<file path="config.mk">
export PLATFORM = ihp-sg13g2
export DESIGN_NAME = cu_sequencer
export DESIGN_NICKNAME = d
export VERILOG_FILES = /design/src/rtl/cpu_pkg.sv /design/src/rtl/cu_decode.sv /design/src/rtl/cu_sequencer.sv
export SDC_FILE = /design/constraint.sdc
export NUM_CORES = 1
export LEC_CHECK = 0
export BUFFER_PORTS_ARGS = -buffer_cell sg13g2_buf_2
export CORE_UTILIZATION = 48
export CTS_BUF_LIST = sg13g2_buf_4
export DETAILED_ROUTE_END_ITERATION = 10
export GPL_TIMING_DRIVEN = 0
export PLACE_DENSITY = 0.78
export SYNTH_ARGS = -nofsm -noshare
export SYNTH_HDL_FRONTEND = slang
export SYNTH_SLANG_ARGS = --single-unit
</file>
<file path="constraint.sdc">
create_clock -name clk -period 0.9 [get_ports clk]
set_input_delay 0.225 -clock clk [delete_from_list [all_inputs] [get_ports clk]]
set_output_delay 0.225 -clock clk [all_outputs]
set_load 0.005 [all_outputs]
</file>
<file path="src/rtl/cpu_pkg.sv">
// Shared CPU definitions: opcodes, execute-sequencer state encodings and ALU op codes.
// CU_DONE is also watched by the fetch FSM to leave EXECUTE.
package cpu_pkg;

  localparam logic [2:0] OP_NOP   = 3'b000;
  localparam logic [2:0] OP_ADD   = 3'b001;
  localparam logic [2:0] OP_SUB   = 3'b010;
  localparam logic [2:0] OP_AND   = 3'b011;
  localparam logic [2:0] OP_LOAD  = 3'b100;
  localparam logic [2:0] OP_STORE = 3'b101;
  localparam logic [2:0] OP_OR    = 3'b110;
  localparam logic [2:0] OP_HALT  = 3'b111;

  typedef enum logic [2:0] {
    CU_IDLE      = 3'b000,
    CU_READ_OPS  = 3'b001,
    CU_ALU       = 3'b010,
    CU_MEM_REQ   = 3'b011,
    CU_MEM_WAIT  = 3'b100,
    CU_WRITEBACK = 3'b101,
    CU_HALTED    = 3'b110,
    CU_DONE      = 3'b111
  } cu_state_t;

  localparam logic [1:0] ALU_ADD = 2'b00;
  localparam logic [1:0] ALU_SUB = 2'b01;
  localparam logic [1:0] ALU_AND = 2'b10;
  localparam logic [1:0] ALU_OR  = 2'b11;

endpackage

</file>
<file path="src/rtl/cu_decode.sv">
// Combinational instruction decode: classifies the opcode and splits out register fields.
module cu_decode
  import cpu_pkg::*;
(
  input  logic [7:0] ir,
  output logic       is_alu,
  output logic       is_load,
  output logic       is_store,
  output logic       is_nop,
  output logic       is_halt,
  output logic [1:0] alu_op,
  output logic [1:0] rd,
  output logic [1:0] rs
);

  logic unused_rsvd;
  assign unused_rsvd = ir[0];

  assign rd = ir[4:3];
  assign rs = ir[2:1];

  always_comb begin
    is_alu   = 1'b0;
    is_load  = 1'b0;
    is_store = 1'b0;
    is_nop   = 1'b0;
    is_halt  = 1'b0;
    alu_op   = ALU_ADD;
    case (ir[7:5])
      OP_NOP:   is_nop = 1'b1;
      OP_ADD:   begin is_alu = 1'b1; alu_op = ALU_ADD; end
      OP_SUB:   begin is_alu = 1'b1; alu_op = ALU_SUB; end
      OP_AND:   begin is_alu = 1'b1; alu_op = ALU_AND; end
      OP_OR:    begin is_alu = 1'b1; alu_op = ALU_OR;  end
      OP_LOAD:  is_load = 1'b1;
      OP_STORE: is_store = 1'b1;
      default:  is_halt = 1'b1;
    endcase
  end

endmodule

</file>
<file path="src/rtl/cu_sequencer.sv">
// Execute-phase sequencer: walks one instruction through register read, ALU or RAM
// handshake and writeback, then pulses CU_DONE to release the fetch FSM.
module cu_sequencer
  import cpu_pkg::*;
(
  input  logic       clk,
  input  logic       reset,
  input  logic       exec_en,
  input  logic [7:0] ir,
  input  logic       mem_ack,
  output logic [2:0] cu_state,
  output logic [1:0] rf_ra,
  output logic [1:0] rf_rb,
  output logic       op_latch,
  output logic [1:0] alu_op,
  output logic       mem_req,
  output logic       mem_we,
  output logic       rf_we,
  output logic [1:0] rf_wa,
  output logic       wb_sel,
  output logic       halted,
  output logic [7:0] instr_count
);

  cu_state_t  state, state_nxt;
  logic       exec_en_q;
  logic [7:0] ir_q;
  logic       start;

  logic       is_alu, is_load, is_store, is_nop, is_halt;
  logic [1:0] dec_alu_op, rd, rs;
  logic [7:0] dec_ir;

  // exec_en stays high for a cycle after DONE; only a rising edge may launch.
  assign start = exec_en & ~exec_en_q;

  // IDLE has to classify the incoming instruction before it lands in ir_q.
  assign dec_ir = (state == CU_IDLE) ? ir : ir_q;

  cu_decode u_dec (
    .ir       (dec_ir),
    .is_alu   (is_alu),
    .is_load  (is_load),
    .is_store (is_store),
    .is_nop   (is_nop),
    .is_halt  (is_halt),
    .alu_op   (dec_alu_op),
    .rd       (rd),
    .rs       (rs)
  );

  always_ff @(posedge clk) begin
    if (reset) begin
      state       <= CU_IDLE;
      exec_en_q   <= 1'b0;
      ir_q        <= 8'd0;
      instr_count <= 8'd0;
    end else begin
      state     <= state_nxt;
      exec_en_q <= exec_en;
      if (state == CU_IDLE && start) ir_q <= ir;
      if (state == CU_DONE) instr_count <= instr_count + 8'd1;
    end
  end

  always_comb begin
    state_nxt = state;
    case (state)
      CU_IDLE: begin
        if (start) begin
          if (is_nop)       state_nxt = CU_DONE;
          else if (is_halt) state_nxt = CU_HALTED;
          else              state_nxt = CU_READ_OPS;
        end
      end
      CU_READ_OPS:  state_nxt = is_alu ? CU_ALU : CU_MEM_REQ;
      CU_ALU:       state_nxt = CU_WRITEBACK;
      CU_MEM_REQ,
      CU_MEM_WAIT: begin
        if (mem_ack) state_nxt = is_load ? CU_WRITEBACK : CU_DONE;
        else         state_nxt = CU_MEM_WAIT;
      end
      CU_WRITEBACK: state_nxt = CU_DONE;
      CU_DONE:      state_nxt = CU_IDLE;
      CU_HALTED:    state_nxt = CU_HALTED;
      default:      state_nxt = CU_IDLE;
    endcase
  end

  always_comb begin
    rf_ra    = 2'd0;
    rf_rb    = 2'd0;
    op_latch = 1'b0;
    alu_op   = ALU_ADD;
    mem_req  = 1'b0;
    mem_we   = 1'b0;
    rf_we    = 1'b0;
    rf_wa    = 2'd0;
    wb_sel   = 1'b0;
    halted   = 1'b0;
    case (state)
      CU_READ_OPS: begin
        rf_ra    = rd;
        rf_rb    = rs;
        op_latch = 1'b1;
        alu_op   = dec_alu_op;
      end
      CU_ALU: alu_op = dec_alu_op;
      CU_MEM_REQ,
      CU_MEM_WAIT: begin
        mem_req = 1'b1;
        mem_we  = is_store;
      end
      CU_WRITEBACK: begin
        rf_we  = 1'b1;
        rf_wa  = rd;
        wb_sel = is_load;
        alu_op = dec_alu_op;
      end
      CU_HALTED: halted = 1'b1;
      default: ;
    endcase
  end

  assign cu_state = state;

endmodule
</file>
==> impl_metrics.json, run 1 <==
{
  "fp.coreArea_um2": 3890,
  "ys_seq_area_share_pct": 45.8,
  "status": "finished with violations",
  "worst_setup_path_end_kind": "output port",
  "drc": 0,
  "dieArea_um2": 10000,
  "drv_cap": 0,
  "syn_area_um2": 2030,
  "insertion_delay_ns": 0.19,
  "vias": 1173,
  "drt_first_iter_violations": 119,
  "route.metal4.wl_um": 340,
  "layout-drive-gt1-share_pct": 34.7,
  "synth_warnings": 1,
  "crit_arrival_ns": 1.03,
  "mostFrequentLayoutCells": "buf_2, tiehi, buf_1",
  "die_x_um": 100,
  "grtUsageTotal_pct": 7.47,
  "dr_wl_metal3_um": 1930,
  "area_growth_pct": 48.8,
  "initial_utilization_pct": 52.2,
  "finalWirelength_um": 5180,
  "avgSynthCellArea_um2": 16.6,
  "r2r-start": "cu_state[0]$_SDFFE_PP0P_",
  "maxUsedRoutingLayer": "Metal4",
  "drv_fanout": 0,
  "clock-sinks": 19,
  "cp_max_fo": 5,
  "drtAntennaViolNets": 0,
  "clockBufferDepth": 2,
  "startpoint": "cu_state[0]$_SDFFE_PP0P_",
  "n_tap_cell": 0,
  "p_leak_uw": 0.0797,
  "placed_cell_area_um2": 2500,
  "critPathRequiredTime_ns": 0.67,
  "cts_buffers": 5,
  "num_antenna_cells": 0,
  "cts_root_buffer": "buf_4",
  "yosys_register_bits": 19,
  "critPathKind": "flip-flop to output port",
  "cts.htree.levels": 2,
  "min_from": "exec_en",
  "powerDensity_nw_per_um2": 868,
  "fillers": 160,
  "grt_overflow_total": 0,
  "die_h_um": 100,
  "start_kind": "flip-flop",
  "grt_pass1_vias": 1144,
  "cts-hold-fix-buffers": 0,
  "rsz0062_at_grt": "true",
  "layout_commonest_cell": "buf_2",
  "synth_cell_types": 28,
  "port_buffers": 34,
  "cts_tree": "built",
  "place_congestion": 0.524,
  "dpl.hpwl_um": 3170,
  "fin_crit_ns": 1.26,
  "row_count": 16,
  "period_share_pct": 140,
  "grt_antenna_before_repair": 0,
  "worst_slack_ns": -0.356,
  "wl_per_cell_um": 24.3,
  "finalSetupViolCount": 31,
  "viasPerCell": 5.51,
  "place_ws_ns": -0.283,
  "slew-limit-headroom_pct": 88.9,
  "ios": 37,
  "grt_max_degree": 9,
  "rr_worst_depth": 7,
  "grt_pass1_wl_um": 7680,
  "path_clk_slew_ns": 0.04,
  "worst_pin_slew_ns": 0.278,
  "fin_area_um2": 3020,
  "hold_violations": 0,
  "hp-class": "input port to flip-flop",
  "first_pass_iters": 4,
  "report.final.slew_viol_count": 0,
  "synth_cells": 122,
  "fmax_mhz": 796,
  "clock_skew_ns": 0.00906,
  "layout.nets": 224,
  "wl_metal2_um": 2910,
  "ir_drop_uv": 5570,
  "min_path_cells": 2,
  "violations": "negative setup slack"
}
## flip-flops by register name (all words and copies together) (netlist names)
name / count
instr_count: 8
ir_q: 7
exec_en_q: 1
cu_state: 3
## layout make-up
type / count / area, um^2 / share of cell area [%]
inverter: 5 / 29.0 / 0.961
multi-input combinational: 91 / 1010 / 33.4
tie: 19 / 138 / 4.56
clock inverter: 3 / 16.3 / 0.541
clock buffer: 5 / 72.6 / 2.40
timing repair buffer: 65 / 711 / 23.5
buffer: 6 / 109 / 3.60
sequential: 19 / 936 / 31.0
## synth_stat cells
library cell / instances / area, um^2
a21o_1: 2 / 25.4
a21oi_1: 2 / 18.1
a221oi_1: 2 / 29.0
a22oi_1: 1 / 10.8
and2_1: 9 / 81.6
and3_1: 1 / 12.7
and4_1: 1 / 14.5
and4_2: 1 / 16.3
buf_1: 2 / 14.5
buf_4: 1 / 14.5
buf_8: 3 / 70.8
dfrbpq_1: 19 / 931
inv_1: 5 / 27.2
mux2_1: 7 / 127
nand2_1: 6 / 43.5
nand2b_1: 4 / 36.3
nand3_1: 2 / 18.1
nand3b_1: 3 / 38.1
nand4_1: 4 / 43.5
nor2_1: 16 / 116
nor2b_1: 11 / 99.8
nor3_1: 4 / 36.3
nor3_2: 1 / 16.3
o21ai_1: 4 / 36.3
or4_1: 1 / 14.5
tiehi: 1 / 7.26
xnor2_1: 5 / 72.6
xor2_1: 4 / 58.1
## critical path: stages, from the launching register on
cell and delay (ns):
dfrbpq_2 0.20, buf_8 0.08, buf_16 0.07, nand2b_1 0.08, o21ai_1 0.14, buf_1 0.11
buf_2 0.08, buf_2 0.07
## what timing repair did
action / CTS / global route
pin swaps: 18 / 18
gates cloned: 0 / 0
setup buffers: 22 / 9
resized for setup: 25 / 14
endpoints found under the setup margin: 30 / 33
## path summary, 6_finish.rpt
path | to | slack [ns]
worst max-delay path | mem_req | -0.36
worst min-delay path | exec_en_q$_SDFF_PP0_ | 0.21
worst max register to register | ir_q[7]$_SDFFE_PP0P_ | -0.31
worst min register to register | instr_count[5]$_SDFFE_PP0P_ | 0.37
## report_power, final
group / internal, uW / total, uW / switching (uW)
Combinational: 551 / 910 / 359
Sequential: 1240 / 1290 / 47.9
Clock: 214 / 422 / 208
Total: 2010 / 2620 / 615
## metal layers
layer | vias up | global-route usage (%)
Metal5 | - | 0
Metal4 | 0 | 0
Metal1 | 584 | -
Metal3 | 72 | 10.1
Metal2 | 517 | 21.1
## kinds of logic (layout without fill, tap and decap cells)
logic type / after synthesis / in the layout / share of synthesized area (%)
AO/OA/AOI/OAI: 11 / 11 / 5.90
multiplexers: 7 / 7 / 6.26
XOR/XNOR: 9 / 9 / 6.43
flip-flops: 19 / 19 / 45.8
buffers and inverters: 11 / 84 / 6.26
other: 1 / 19 / 0.357
AND/OR/NAND/NOR: 64 / 64 / 29.0
## per-stage QoR
step | setup TNS (ns) | power, uW | util [%] | hold WS, ns | cells
3_5_place_dp | -4.55 | 1820 | 64.3 | 0.333 | 178
4_1_cts | -5.73 | 2480 | 75.0 | 0.199 | 208
2_1_floorplan | 0 | 1660 | - | 0.306 | 140
5_1_grt | -9.13 | 2740 | 77.7 | 0.197 | 213
3_3_place_gp | -1.48 | 1800 | 63.5 | 0.319 | 174
6_report | -7.32 | 2620 | 77.7 | 0.210 | 213
(Power assumes the default switching activity.)
==> run 2, diff against run 1 <==
--- a/config.mk
+++ b/config.mk
@@ -5,12 +5,13 @@
 export SDC_FILE = /design/constraint.sdc
 export NUM_CORES = 1
 export LEC_CHECK = 0
-export BUFFER_PORTS_ARGS = -buffer_cell sg13g2_buf_2
-export CORE_UTILIZATION = 48
+export CORE_AREA = 18 18 81 84
 export CTS_BUF_LIST = sg13g2_buf_4
 export DETAILED_ROUTE_END_ITERATION = 10
+export DIE_AREA = 0 0 99 102
+export DONT_BUFFER_PORTS = 1
 export GPL_TIMING_DRIVEN = 0
-export PLACE_DENSITY = 0.78
+export PLACE_DENSITY = 0.72
 export SYNTH_ARGS = -nofsm -noshare
 export SYNTH_HDL_FRONTEND = slang
 export SYNTH_SLANG_ARGS = --single-unit
==> run 2 against run 1 <==
Net effect: the flow still finishes with violations (negative setup slack); die area increased by 0.91%; first-iteration DRC count decreased by 63%; fmax decreased by 2.6%; register-to-register slack improved by 0.16 ns; combinational power decreased by 29%; clock skew decreased by 0.0043 ns; non-clock buffer count decreased by 48; wire length decreased by 17%; setup slack got worse by 0.033 ns; critical endpoint is now alu_op[0].
==> impl_metrics.json, run 2 (synthesis results as in run 1) <==
{
  "rr_worst_depth": 9,
  "fp.coreArea_um2": 4010,
  "die_x_um": 99,
  "drt_first_iter_violations": 44,
  "timing.rr.end": "instr_count[5]$_SDFFE_PP0P_",
  "layout_commonest_cell": "tiehi",
  "row_count": 17,
  "viasPerCell": 5.74,
  "ios": 37,
  "place_ws_ns": -0.334,
  "crit_arrival_ns": 1.06,
  "route.metal4.wl_um": 453,
  "slew-limit-headroom_pct": 91.7,
  "path_clk_slew_ns": 0.04,
  "wl_metal2_um": 2390,
  "num_antenna_cells": 0,
  "die_h_um": 102,
  "dr_wl_metal3_um": 1450,
  "clock_skew_ns": 0.00475,
  "layout.nets": 176,
  "dp_cells": 144,
  "cts_buffers": 5,
  "grt_max_degree": 9,
  "cts.htree.levels": 2,
  "cts_root_buffer": "buf_4",
  "clock-sinks": 19,
  "n_tap_cell": 0,
  "place_congestion": 0.492,
  "critPathKind": "flip-flop to output port",
  "critPathSlowestCell": "dfrbpq_2",
  "critPathRequiredTime_ns": 0.67,
  "fin_hold_ws_ns": 0.122,
  "violations": "negative setup slack",
  "layout-drive-gt1-share_pct": 20.6,
  "hp-class": "input port to flip-flop",
  "report.final.slew_viol_count": 0,
  "utilization_pct": 63.6,
  "hold_end": "exec_en_q$_SDFF_PP0_",
  "r2r-start": "cu_state[0]$_SDFFE_PP0P_",
  "status": "finished with violations",
  "drv_cap": 0,
  "r2r_setup_slack_ns": -0.15,
  "min_path_cells": 1,
  "maxUsedRoutingLayer": "Metal4",
  "finalNonFillerCells": 165,
  "cts_tree": "built",
  "worst_pin_slew_ns": 0.209,
  "start_kind": "flip-flop",
  "crit_chain": "buf_8, buf_16, buf_1, nand2b_1, o21ai_1, nand2_2, nor2_2",
  "wl_per_cell_um": 26.1,
  "worst_setup_path_end_kind": "output port",
  "cp_max_fo": 5,
  "period_share_pct": 143,
  "drc": 0,
  "mostFrequentLayoutCells": "tiehi, dfrbpq_1, nor2b_1, nor2_1",
  "p_leak_uw": 0.108,
  "largest_register_ffs": 8,
  "initial_utilization_pct": 50.6,
  "dpl.hpwl_um": 3190,
  "powerDensity_nw_per_um2": 928,
  "fmax_mhz": 776,
  "area_growth_pct": 25.6,
  "port_buffers": 0,
  "cpPeakStageDelay_ns": 0.23,
  "drv_fanout": 0,
  "finalSetupViolCount": 32,
  "finalWirelength_um": 4300,
  "grt_pass1_wl_um": 6620,
  "crit_family": "simple AND/OR/NAND/NOR gates",
  "hold_violations": 0,
  "fillers": 200,
  "grtUsageTotal_pct": 6.33,
  "dieArea_um2": 10100,
  "crit_buf_inv": 3,
  "ir_drop_uv": 9260,
  "grt_overflow_total": 0,
  "clockBufferDepth": 2,
  "cts-hold-fix-buffers": 0,
  "min_from": "exec_en",
  "grt_pass1_vias": 902,
  "insertion_delay_ns": 0.19,
  "crit_cells": 7,
  "worst_slack_ns": -0.389,
  "first_pass_iters": 4,
  "grt_antenna_before_repair": 0,
  "rsz0062_at_grt": "true",
  "finalPower_uw": 2370,
  "fin_crit_ns": 1.29,
  "vias": 947,
  "top_register": "instr_count",
  "drtAntennaViolNets": 0
}
## run 2: repair_timing
action	4_1_cts	5_1_grt
gates resized for setup	24	4
pin swaps	17	8
setup endpoints to repair	30	32
setup buffers	13	1
## run 2: how the worst max path moves through the flow
stage | to | slack [ns] | from
global placement | mem_we | -0.13 | cu_state[2]$_SDFFE_PP0P_
floorplan | instr_count[4]$_SDFFE_PP0P_ | 0.003 | cu_state[2]$_SDFFE_PP0P_
detailed placement | mem_we | -0.33 | cu_state[2]$_SDFFE_PP0P_
finish | alu_op[0] | -0.39 | cu_state[0]$_SDFFE_PP0P_
global route | mem_we | -0.49 | cu_state[0]$_SDFFE_PP0P_
CTS | mem_we | -0.42 | cu_state[0]$_SDFFE_PP0P_
## run 2: layout make-up
class	count	area, um^2	share of cell area [%]
timing repair buffer	17	254	9.96
inverter	5	27.2	1.07
clock inverter	3	16.3	0.641
tie	19	138	5.41
clock buffer	5	72.6	2.85
sequential	19	936	36.7
buffer	6	99.8	3.91
multi-input combinational	91	1010	39.4
## run 2: metrics by stage
step	TNS, ns	instance area [um^2]
2_1_floorplan	0	2160
3_3_place_gp	-1.68	2160
3_5_place_dp	-4.81	2190
4_1_cts	-5.17	2530
5_1_grt	-7.48	2550
6_report	-5.06	2550
## run 2: power by group
| group | switching [uW] | internal (uW) |
|---|---|---|
| clock network | 201 | 214 |
| registers | 62.1 | 1240 |
| logic | 258 | 387 |
| total | 521 | 1840 |
## run 2: layer usage
layer	vias up	global-route usage, %
Metal5	-	0
Metal4	0	1.08
Metal3	58	7.73
Metal2	399	17.7
Metal1	490	-
